==> src/rtl/mod4_pair_tx.sv <==
// Two-lane serialiser: one WIDTH-bit word out as WIDTH/2 bit pairs (LSB pair first); optional trailing parity pair via MOD4_PAIR_TX_PARITY_PAIR_EN.
// Latency: word accepted on edge N shows pair 0 after edge N; pair k after edge N+k.
// Backpressure: ready is low for the whole frame; nothing is queued, so frames are separated by at least one idle 00 cycle.
module mod4_pair_tx #(
    parameter int WIDTH = 8
) (
    input  logic             clk,
    input  logic             rst,
    input  logic [WIDTH-1:0] data_i,
    input  logic             valid_i,
    output logic             ready_o,
    output logic             out_1,
    output logic             out_2,
    output logic             out_valid,
    output logic             out_last
);
    localparam int PAIRS = WIDTH / 2;
    localparam int CW    = $clog2(PAIRS) + 1;
    localparam logic [CW-1:0] LAST_K = CW'(PAIRS - 1);
`ifdef MOD4_PAIR_TX_PARITY_PAIR_EN
    localparam bit PAR_EN = 1'b1;
`else
    localparam bit PAR_EN = 1'b0;
`endif

    typedef enum logic [1:0] {
        IDLE,
        SHIFT
`ifdef MOD4_PAIR_TX_PARITY_PAIR_EN
        ,
        PAR
`endif
    } state_t;

    state_t           state;
    logic [WIDTH-1:0] shreg;
    logic [CW-1:0]    cnt;
`ifdef MOD4_PAIR_TX_PARITY_PAIR_EN
    logic             parity;
`endif

    assign ready_o = (state == IDLE);

    always_ff @(posedge clk or negedge rst) begin
        if (!rst) begin
            state     <= IDLE;
            shreg     <= '0;
            cnt       <= '0;
            out_1     <= 1'b0;
            out_2     <= 1'b0;
            out_valid <= 1'b0;
            out_last  <= 1'b0;
`ifdef MOD4_PAIR_TX_PARITY_PAIR_EN
            parity    <= 1'b0;
`endif
        end else begin
            case (state)
                IDLE: begin
                    out_1     <= 1'b0;
                    out_2     <= 1'b0;
                    out_valid <= 1'b0;
                    out_last  <= 1'b0;
                    if (valid_i) begin
                        // Pair 0 goes straight to the output register; the
                        // shift register keeps only the pairs still to send.
                        shreg     <= data_i >> 2;
                        out_1     <= data_i[0];
                        out_2     <= data_i[1];
                        out_valid <= 1'b1;
                        out_last  <= !PAR_EN && (LAST_K == '0);
                        cnt       <= '0;
                        state     <= SHIFT;
`ifdef MOD4_PAIR_TX_PARITY_PAIR_EN
                        parity    <= ^data_i;
`endif
                    end
                end
                SHIFT: begin
                    if (cnt == LAST_K) begin
`ifdef MOD4_PAIR_TX_PARITY_PAIR_EN
                        out_1     <= 1'b0;
                        out_2     <= parity;
                        out_valid <= 1'b1;
                        out_last  <= 1'b1;
                        state     <= PAR;
`else
                        out_1     <= 1'b0;
                        out_2     <= 1'b0;
                        out_valid <= 1'b0;
                        out_last  <= 1'b0;
                        state     <= IDLE;
`endif
                    end else begin
                        cnt      <= cnt + CW'(1);
                        out_1    <= shreg[0];
                        out_2    <= shreg[1];
                        shreg    <= shreg >> 2;
                        out_last <= !PAR_EN && ((cnt + CW'(1)) == LAST_K);
                    end
                end
`ifdef MOD4_PAIR_TX_PARITY_PAIR_EN
                PAR: begin
                    out_1     <= 1'b0;
                    out_2     <= 1'b0;
                    out_valid <= 1'b0;
                    out_last  <= 1'b0;
                    state     <= IDLE;
                end
`endif
                default: begin
                    out_1     <= 1'b0;
                    out_2     <= 1'b0;
                    out_valid <= 1'b0;
                    out_last  <= 1'b0;
                    state     <= IDLE;
                end
            endcase
        end
    end
endmodule

==> config.mk <==
export PLATFORM = asap7
export DESIGN_NAME = mod4_pair_tx
export DESIGN_NICKNAME = d
export VERILOG_FILES = /design/src/rtl/mod4_pair_tx.sv
export SDC_FILE = /design/constraint.sdc
export NUM_CORES = 1
export LEC_CHECK = 0
export BUFFER_PORTS_ARGS = -buffer_cell BUFx2_ASAP7_75t_R
export CAP_MARGIN = 20
export CORE_MARGIN = 1
export CORE_UTILIZATION = 36
export CORNER = TC
export DETAILED_ROUTE_END_ITERATION = 16
export PLACE_DENSITY = 0.68
export RECOVER_POWER = 100
export SLEW_MARGIN = 20
export SYNTH_ARGS = -nofsm -noshare
export SYNTH_HDL_FRONTEND = slang
export SYNTH_SLANG_ARGS = --single-unit
==> constraint.sdc <==
# times in ps, capacitances in fF
create_clock -name clk -period 420 [get_ports clk]
set_input_delay 21 -clock clk [delete_from_list [all_inputs] [get_ports clk]]
set_output_delay 21 -clock clk [all_outputs]
set_load 2 [all_outputs]
# [Yosys cells after proc, flatten, opt, wreduce, memory -nomap -nowiden]
# Cells that the tools add are included.
[word_totals] register_bits=17 out_inout_bits=5 inputBits=11
[op_classes] addsub=1 mux=20 eq_ne=6 n_reduce_logical=4
[op_table] operator="8-bit 2-to-1 mux" n=2
[op_table] operator="8-bit case mux with 2 select lines" n=1
[op_table] operator="1-bit 2-to-1 mux" n=8
[op_table] operator="3-bit by 2-bit equality test with 1-bit output, second input constant" n=2
[op_table] operator="3-bit 2-to-1 mux" n=2
[op_table] operator="2-bit != test, second input constant" n=3
[op_table] operator="1-bit case mux with 2 select lines" n=3
[op_table] operator="3-bit case mux with 2 select lines" n=1
[op_table] operator="2-bit 2-to-1 mux" n=2
[op_table] operator="2-bit case mux with 2 select lines" n=1
[op_table] operator="3-bit by 1-bit adder with 3-bit output, second input constant" n=1
[op_table] operator="3-bit AND reduction" n=1
[op_table] operator="2-bit by 1-bit equality test with 1-bit output, second input constant" n=1
[op_table] operator="2-bit zero test" n=1
[op_table] operator="2-bit AND reduction" n=1
[op_table] operator="2-bit nonzero test" n=1

# [Logic depth before layout (Yosys ltp)]
# Gate-level depths: netlist of the first run.
[depth] ltp_word=4 mapped_depth=5 depth_no_buf=4

# [Worst setup path before layout of the first run]
# OpenSTA, ideal clock, no wires.
[synth_path] path_kind="register to register" start="register cnt[1]" end="register shreg[4]" t_required_ps=398.9 setup_ps=21.1 arrival_time_ps=196.0 path_slack_ps=202.9 synth_period_minus_slack_ps=217.1 path_stages_with_launch=4 cell_sequence="DFFASRHQNx1 > OR4x2 > NAND2x2 > AO32x2"
[synth_between] elab_chain_len=3
[synth_lines] element="start: declaration" line_no="37" rtl="logic [CW-1:0] cnt;"
[synth_lines] element="start signal: assignment" line_no="94" rtl="cnt <= cnt + CW'(1);"
[synth_lines] element="3-bit by 2-bit equality test with 1-bit output" line_no="79" rtl="if (cnt == LAST_K) begin"
[synth_lines] element="2-bit != test (no source line)"
[synth_lines] element="3-bit AND reduction (no source line)"
[synth_lines] element="end signal: assignment" line_no="66" rtl="shreg <= data_i >> 2;"
[synth_lines] element="end signal: assignment" line_no="97" rtl="shreg <= shreg >> 2;"
[synth_lines] element="end: declaration" line_no="36" rtl="logic [WIDTH-1:0] shreg;"
# No other way between the ends.
# A chain may end at the register's enable or synchronous reset.

# [Worst setup path after layout of the first run]
[layout_path] start="register state[0]" end="register shreg[4]"
[layout_between] elab_chain_len=3 elab_cells_between_ends=7
[layout_lines] element="start: declaration" line_no="35" rtl="state_t state;"
[layout_lines] element="start signal: assignment" line_no="46" rtl="state <= IDLE;"
[layout_lines] element="start signal: assignment" line_no="72" rtl="state <= SHIFT;"
[layout_lines] element="start signal: assignment" line_no="91" rtl="state <= IDLE;"
[layout_lines] element="2-bit by 1-bit equality test with 1-bit output / 2-bit zero test (equally long branches)" line_no="57" rtl="case (state)"
[layout_lines] element="2-bit != test (no source line) / 2-bit nonzero test (equally long branches)"
[layout_lines] element="3-bit AND reduction (no source line)"
# Several ways; a longest one is shown, not always the timed one.

==> results.toml, run 1 <==
[run_status]
outcome = "finished, final reports clean"

[floorplanning]
initial_utilization_pct = 39.2
coreArea_sq_um = 24.9
ioPinCount = 16
die_x_um = 7.21
dieArea_sq_um = 52.0
fp-row-count = 18
die_y_um = 7.21

[synthesis]
netlist_instances = 64
yosys.area_share.simple_pct = 17.0
synth_compound_area_share_pct = 20.0
yosysSeqAreaShare_pct = 54.3
synth_warnings = 1
synthXorXnorAreaFrac_pct = 0
synth_comb_area_leader = "compound AO/OA/AOI/OAI gates"
syn_area_per_cell_sq_um = 0.153
synth_fa_ha_area_share_pct = 0
synth_cell_type_count = 20
synth.cell_area_sq_um = 9.77
ys_seq_elements = 14

[worst_setup_path]
end_kind = "flop"
critical_path_class = "reg2reg"
path_max_fanout = 22
critPathRequiredTime_ps = 447
start_kind = "flop"
arrival_ps = 304

[clock_network]
cts.path.max_buffers = 2
cts_sinks = 14
cts_tree = "done"
cts_buffers = 3
clk_latency_ps = 44
cts_max_level = 1
cts_setup_buffers = 0
cts_root_buf = "BUFx2"
clkTransAtPathRegs_ps = 28

[power]
peakVddDrop_v = 0.00497
p_per_area_nw_per_um2 = 14900
p_leak_nw = 7.30
fin_total_pwr_w = 0.000192

[routing]
dr.pass1.iters = 3
drcViolationCount = 0
ant_nets = 0
vias_per_cell = 4.93
wire_per_inst_um = 1.22
drt_iter0_drc = 16
wirelength_um = 164
dr_total_vias = 660

[sta]
timing.hold.ws_ps = 2.09
fin_crit_ps = 277
tightest_slew_ps = 88.9
timing.final.setup_violations = 0
fin_skew_ps = 4.28
slew_headroom_pct = 72.2
setup_tns_ps = 0
slew_viol_final = 0
rsz0062_at_grt = "no"
setup_ws_ps = 143
period_share_pct = 65.9
max_freq_mhz = 3610
hold_violations = 0

[global_routing]
overflow = 0
grt_first_pass_wirelength_um = 282
grtUsageTotal_pct = 4.37
grt_pass1_vias = 691
grt_max_degree = 23

[cells_and_area]
drive_gt1_share_pct = 34.7
n_antenna_cell = 0
layout.cells.most_common = "BUFx2"
layout_common_cells = "BUFx2 (23), DFFASRHQNx1 (14), TIEHIx1 (14)"
areaGrowthSynthToFinish_pct = 31.8
fin_area_sq_um = 12.9
nNetsFinal = 110

[job]
maxCapViolCount = 0

[placement]
place_area_sq_um = 12.3
hpwlAfterDp_um = 125
port_buffers = 15
dp_slack_ps = 175
globalplace.congestion = 0.477

[worst_hold_path]
hp-class = "in2reg"
[routing by layer]
layer | track usage (%) | routed length, um | up-vias
M7 | 0 | 0 | -
M6 | 0 | 0 | 0
M5 | 2.51 | 8 | 0
M4 | 2.62 | 18 | 9
M3 | 8.31 | 80 | 36
M2 | 8.28 | 57 | 349
M1 | - | - | 266
[per-stage QoR]
stage | util [%] | instances
global placement | 49.2 | 126
detailed placement | 49.2 | 126
CTS | 51.9 | 134
global route | 51.6 | 134
floorplan | - | 77
finish | 51.6 | 134
[Yosys cell counts]
cell type | n | area, sq um
OA211x2 | 1 | 0.117
OR4x2 | 1 | 0.117
AND3x1 | 6 | 0.525
INVx1 | 10 | 0.437
AO32x2 | 2 | 0.262
AO32x1 | 2 | 0.233
BUFx6f | 1 | 0.146
TIEHIx1 | 1 | 0.0437
OAI21x1 | 1 | 0.117
OR3x1 | 1 | 0.0875
NAND2x1 | 7 | 0.612
BUFx3 | 1 | 0.0875
BUFx2 | 1 | 0.0729
NOR2x1 | 2 | 0.175
AOI21x1 | 5 | 0.583
DFFASRHQNx1 | 14 | 5.31
NAND2x2 | 1 | 0.146
INVx2 | 1 | 0.0583
OA21x2 | 5 | 0.510
AO22x1 | 1 | 0.131
[worst max-delay path: stages, from the launching register on]
cell and delay, ps:
DFFASRHQNx1 57, BUFx2 51, OR4x2 63, NAND2x1 43, AO32x2 44
[state kept, by name (all words and copies together), names as in the netlist]
register,count
out_2,1
shreg,6
out_last,1
cnt,3
out_valid,1
out_1,1
state,1
[path summary, 6_finish.rpt]
| kind | from | end | slack [ps] | cells past startpoint |
|---|---|---|---|---|
| min in group asynchronous | rst | out_last$_DFF_PN0_ | 6 | 3 |
| worst min-delay path | data_i[7] | shreg[5]$_DFFE_PN0P_ | 2 | 2 |
| worst max-delay path | state[0]$_DFFE_PN0P_ | shreg[4]$_DFFE_PN0P_ | 143 | 4 |
| worst min register to register | shreg[2]$_DFFE_PN0P_ | shreg[2]$_DFFE_PN0P_ | 56 | 1 |
| worst max register to register | state[0]$_DFFE_PN0P_ | shreg[4]$_DFFE_PN0P_ | 143 | 4 |
| max in group asynchronous | rst | cnt[2]$_DFFE_PN0P_ | 388 | 3 |
[power by group]
group	switching [W]	leakage [nW]	internal [W]	total, W
logic	0.0000462	4.50	0.0000421	0.0000884
clock network	0.0000132	0.443	0.0000153	0.0000285
registers	0.0000131	2.36	0.0000618	0.0000749
total	0.0000726	7.30	0.000119	0.000192
[area by class of cell]
class	count	area [sq um]
fill	146	12.1
sequential	14	5.31
multi-input combinational	35	3.56
timing repair buffer	20	1.46
tap	36	1.05
tie	14	0.612
inverter	11	0.496
clock buffer	4	0.394
[logic make-up (layout without fill, tap and decap cells)]
kind of cell | count (synthesis) | after routing
AO/OA/AOI/OAI | 17 | 17
buffers and inverters | 14 | 35
flip-flops | 14 | 14
other | 1 | 14
AND/OR/NAND/NOR | 18 | 18
[timing repair]
item	4_1_cts	5_1_grt
resized for setup	0	0
hold buffers	4	0
endpoints found under the hold margin	16	0
No activity file was read; power rests on OpenSTA's default activity.
==> run 2, diff against run 1 <==
--- a/config.mk
+++ b/config.mk
@@ -11,7 +11,7 @@
 export CORE_UTILIZATION = 36
 export CORNER = TC
 export DETAILED_ROUTE_END_ITERATION = 16
-export PLACE_DENSITY = 0.68
+export PLACE_DENSITY = 0.7
 export RECOVER_POWER = 100
 export SLEW_MARGIN = 20
 export SYNTH_ARGS = -nofsm -noshare
==> constraint.sdc (replaced) <==
# times in ps, capacitances in fF
create_clock -name clk -period 240 [get_ports clk]
set_input_delay 12 -clock clk [delete_from_list [all_inputs] [get_ports clk]]
set_output_delay 12 -clock clk [all_outputs]
set_load 2 [all_outputs]
==> results.toml, run 2 (same netlist as run 1, synthesis figures left out) <==
[sta]
timing.hold.ws_ps = 8.92
fin_crit_ps = 229
setup_tns_ps = 0
setup_ws_ps = 11.1
timing.final.setup_violations = 0
slew_viol_final = 0
slew_headroom_pct = 81.4
max_freq_mhz = 4370
tightest_slew_ps = 59.7
fin_skew_ps = 3.03
rsz0062_at_grt = "no"
period_share_pct = 95.4
hold_violations = 0

[clock_network]
cts_root_buf = "BUFx2"
cts_buffers = 3
cts.path.max_buffers = 2
clk_latency_ps = 42
cts_tree = "done"
cts_setup_buffers = 0
cts_max_level = 1
clkTransAtPathRegs_ps = 25
cts_sinks = 14

[cells_and_area]
seqCellArea_sq_um = 5.31
n_antenna_cell = 0
layout.cells.most_common = "BUFx2"
fillers = 139
largest_register_ffs = 6
layout_common_cells = "BUFx2 (27), DFFASRHQNx1 (14), TIEHIx1 (14)"
final_util_pct = 54.0
nNetsFinal = 116
drive_gt1_share_pct = 39.4
areaGrowthSynthToFinish_pct = 37.8
multi_input_area_sq_um = 3.62
reg_top3 = "shreg (6), cnt (3)"
regMostFlops = "shreg"

[power]
pwr-share-comb_pct = 50.3
p_int_w = 0.000219
p_leak_nw = 7.95
pwr-share-seq_pct = 35.7
peakVddDrop_v = 0.0107
p_per_area_nw_per_um2 = 26000
swShare_pct = 37.5
power.switching_w = 0.000131
p_clk_share_pct = 14.0

[worst_setup_path]
critPathRequiredTime_ps = 266
end_kind = "flop"
path_max_fanout = 8
cp_cell_sequence = "INVx2 > OR4x2 > NAND2x2 > AO32x2"
rr_worst_depth = 4
crit_slowest_cell = "DFFASRHQNx1"
critical_path_class = "reg2reg"
start_kind = "flop"
arrival_ps = 255
max_stage_delay_ps = 75

[routing]
dr_wl_m4_um = 14
dr_total_vias = 688
dr.pass1.iters = 2
drcViolationCount = 0
vias_per_cell = 4.91
m2_length_um = 62
wire_per_inst_um = 1.16
wl_m3_um = 79
wirelength_um = 163
drt_iter0_drc = 37
ant_nets = 0

[global_routing]
overflow = 0
grt_max_degree = 22
grt_pass1_vias = 693
grt_first_pass_wirelength_um = 285
grtUsageTotal_pct = 4.47

[floorplanning]
die_x_um = 7.21
ioPinCount = 16
dieArea_sq_um = 52.0
die_y_um = 7.21
initial_utilization_pct = 39.2
coreArea_sq_um = 24.9
fp-row-count = 18

[run_status]
outcome = "finished, final reports clean"

[placement]
hpwlAfterDp_um = 126
globalplace.congestion = 0.487
port_buffers = 15
dp_slack_ps = 14.4

[job]
maxCapViolCount = 0

[worst_hold_path]
hp-class = "in2reg"
worstHoldPathCells = 3
==> run 2: changes by cell type in the layout (fill, tap and decap cells not counted), sizes merged <==
cell  change
BUF       +6
==> run 2: what timing repair did <==
| item | in CTS | in global routing |
|---|---|---|
| hold buffers | 8 | 0 |
| gates resized for setup | 0 | 0 |
| endpoints found under the setup margin | 0 | 0 |
| endpoints found under the hold margin | 19 | 0 |
==> run 2: path summary, 6_finish.rpt <==
| path | to | from | slack, ps |
|---|---|---|---|
| setup / recovery | shreg[5]$_DFFE_PN0P_ | cnt[2]$_DFFE_PN0P_ | 11 |
| hold / removal | out_1$_DFF_PN0_ | data_i[0] | 9 |
| setup reg to reg | shreg[5]$_DFFE_PN0P_ | cnt[2]$_DFFE_PN0P_ | 11 |
| hold reg to reg | shreg[1]$_DFFE_PN0P_ | shreg[1]$_DFFE_PN0P_ | 57 |
| max in group asynchronous | out_last$_DFF_PN0_ | rst | 204 |
| min in group asynchronous | shreg[4]$_DFFE_PN0P_ | rst | 15 |
==> run 2: metrics by stage <==
stage / cell area, sq um / std cells / total power (W)
6_report: 13.5 / 140 / 0.000350
5_1_grt: 13.5 / 140 / 0.000364
4_1_cts: 13.5 / 140 / 0.000353
3_5_place_dp: 12.5 / 128 / 0.000303
3_3_place_gp: 12.5 / 128 / 0.000302
2_1_floorplan: 10.3 / 77 / 0.000271
==> run 2: per-layer routing <==
layer | GRT usage (%) | vias up
M3 | 8.37 | 24
M7 | 0 | -
M6 | 0 | 0
M4 | 2.46 | 10
M2 | 8.80 | 374
M1 | - | 278
M5 | 2.60 | 2
==> run 2: worst max-delay path: cells and delay by family, from the launching register on <==
kind	cells	cell delay, ps
simple gates	2	87
buf+inv	1	13
flops	1	75
compound gates	1	37
==> run 2: layout make-up <==
type	count	area share, %
Inverter	11	3.68
Timing Repair Buffer	26	14.7
Tie cell	14	4.55
Clock buffer	4	2.93
Sequential cell	14	39.4
Multi-Input combinational cell	35	26.9
Tap cell	36	7.80
==> run 2: power by group through the flow <==
stage               clock [W]  sequential (W)  combinational, W
finish              0.0000489        0.000125          0.000176
global route        0.0000525        0.000126          0.000185
CTS                 0.0000492        0.000125          0.000179
detailed placement          0        0.000127          0.000176
global placement            0        0.000127          0.000174
floorplan                   0        0.000130          0.000141
==> run 3, diff against run 2 <==
--- a/config.mk
+++ b/config.mk
@@ -10,9 +10,9 @@
 export CORE_MARGIN = 1
 export CORE_UTILIZATION = 36
 export CORNER = TC
+export CTS_BUF_LIST = BUFx2_ASAP7_75t_R BUFx4_ASAP7_75t_R BUFx8_ASAP7_75t_R
 export DETAILED_ROUTE_END_ITERATION = 16
 export PLACE_DENSITY = 0.7
-export RECOVER_POWER = 100
 export SLEW_MARGIN = 20
 export SYNTH_ARGS = -nofsm -noshare
 export SYNTH_HDL_FRONTEND = slang
==> results.toml, run 3 (same netlist as run 1, synthesis figures left out) <==
[clock_network]
clk_latency_ps = 42
cts_sinks = 14
cts_buffers = 3
cts_tree = "done"
cts_resized = 0
cts_max_level = 1
cts.path.max_buffers = 2
cts_root_buf = "BUFx2"
clkTransAtPathRegs_ps = 25

[worst_setup_path]
end_kind = "flop"
ff2ff_setup_slack_ps = 11
crit_slowest_cell = "DFFASRHQNx1"
critical_path_class = "reg2reg"
critPathRequiredTime_ps = 266
cp_cell_sequence = "INVx2 > OR4x2 > NAND2x2 > AO32x2"
start_kind = "flop"
r2r_start = "cnt[2]$_DFFE_PN0P_"
path_max_fanout = 8
critPathLaunch = "cnt[2]$_DFFE_PN0P_"
rr_worst_depth = 4
r2r_end = "shreg[5]$_DFFE_PN0P_"
max_stage_delay_ps = 75
arrival_ps = 255

[worst_hold_path]
min_from = "data_i[0]"
whs_endpoint = "out_1$_DFF_PN0_"
hp-class = "in2reg"
worstHoldPathCells = 3

[global_routing]
grtUsageTotal_pct = 4.47
grt_pass1_vias = 693
overflow = 0
grt_first_pass_wirelength_um = 285
grt_max_degree = 22

[routing]
dr.pass1.iters = 2
dr_wl_m4_um = 12
vias_per_cell = 4.91
drcViolationCount = 0
m2_length_um = 63
wire_per_inst_um = 1.16
wirelength_um = 163
dr_total_vias = 687
ant_nets = 0
drt_iter0_drc = 37
wl_m3_um = 78

[floorplanning]
dieArea_sq_um = 52.0
die_y_um = 7.21
ioPinCount = 16
coreArea_sq_um = 24.9
initial_utilization_pct = 39.2
fp-row-count = 18
die_x_um = 7.21

[sta]
timing.final.setup_violations = 0
setup_ws_ps = 11.3
period_share_pct = 95.3
hold_violations = 0
slew_viol_final = 0
fin_crit_ps = 229
setup_tns_ps = 0
max_freq_mhz = 4370
tightest_slew_ps = 60.2
slew_headroom_pct = 81.2
fin_skew_ps = 2.99
rsz0062_at_grt = "no"

[cells_and_area]
multi_input_area_sq_um = 3.62
seqCellArea_sq_um = 5.31
nNetsFinal = 116
largest_register_ffs = 6
layout_common_cells = "BUFx2 (26), DFFASRHQNx1 (14), TIEHIx1 (14)"
layout.cells.most_common = "BUFx2"
drive_gt1_share_pct = 39.4
areaGrowthSynthToFinish_pct = 37.9
regMostFlops = "shreg"
reg_top3 = "shreg (6), cnt (3)"
fillers = 138
n_antenna_cell = 0

[power]
peakVddDrop_v = 0.0108
p_leak_nw = 7.99
p_per_area_nw_per_um2 = 26000

[placement]
dp_slack_ps = 14.4
port_buffers = 15
hpwlAfterDp_um = 126
globalplace.congestion = 0.487

[run_status]
outcome = "finished, final reports clean"

[job]
maxCapViolCount = 0
==> run 3: through the flow <==
stage	hold WS (ps)	total power (W)	instance area, sq um	utilization (%)	instances
after floorplan	-9.16	0.000271	10.3	-	77
after global placement	19.8	0.000302	12.5	50.1	128
after detailed placement	19.7	0.000303	12.5	50.1	128
after CTS	8.44	0.000353	13.5	54.0	140
after global routing	6.11	0.000365	13.5	54.0	140
final	8.83	0.000351	13.5	54.0	140
==> run 3: how the worst max path moves through the flow <==
stage | end | cells after the start | slack, ps
2_1_floorplan | shreg[4]$_DFFE_PN0P_ | 3 | 23
3_3_place_gp | shreg[4]$_DFFE_PN0P_ | 4 | 18
3_5_place_dp | shreg[5]$_DFFE_PN0P_ | 4 | 14
4_1_cts | shreg[5]$_DFFE_PN0P_ | 4 | 11
5_1_grt | shreg[5]$_DFFE_PN0P_ | 4 | 7
6_report | shreg[5]$_DFFE_PN0P_ | 4 | 11
==> run 3: report_power, final <==
group / switching, W / total (W) / internal, W / leakage [nW]
clock: 0.0000222 / 0.0000489 / 0.0000267 / 0.443
sequential: 0.0000167 / 0.000125 / 0.000108 / 2.36
combinational: 0.0000919 / 0.000177 / 0.0000849 / 5.18
==> run 3: area by class of cell <==
class | instances | area share (%)
flip-flops and latches | 14 | 39.4
multi-input cells | 35 | 26.8
repair buffers | 26 | 14.8
well taps | 36 | 7.79
tie cells | 14 | 4.55
inverters | 11 | 3.68
clock buffers | 4 | 2.92
==> run 3: per-layer routing <==
metal,part of all wire [%],GRT usage (%),vias up
M1,-,-,278
M2,39,8.80,375
M3,48,8.37,22
M4,7.4,2.46,10
M5,4.9,2.60,2
M6,0,0,0
M7,0,0,-
==> run 3: repair_timing <==
item | in CTS | in global routing
setup buffers | 0 | 0
endpoints found under the hold margin | 19 | 0
hold buffers | 8 | 0
==> run 3: worst max-delay path: cells and delay by family, from the launching register on <==
family | cells | cell delay, ps
and+or+nand+nor | 2 | 87
DFF | 1 | 75
AOI/OAI and AO/OA | 1 | 37
buffers and inverters | 1 | 12
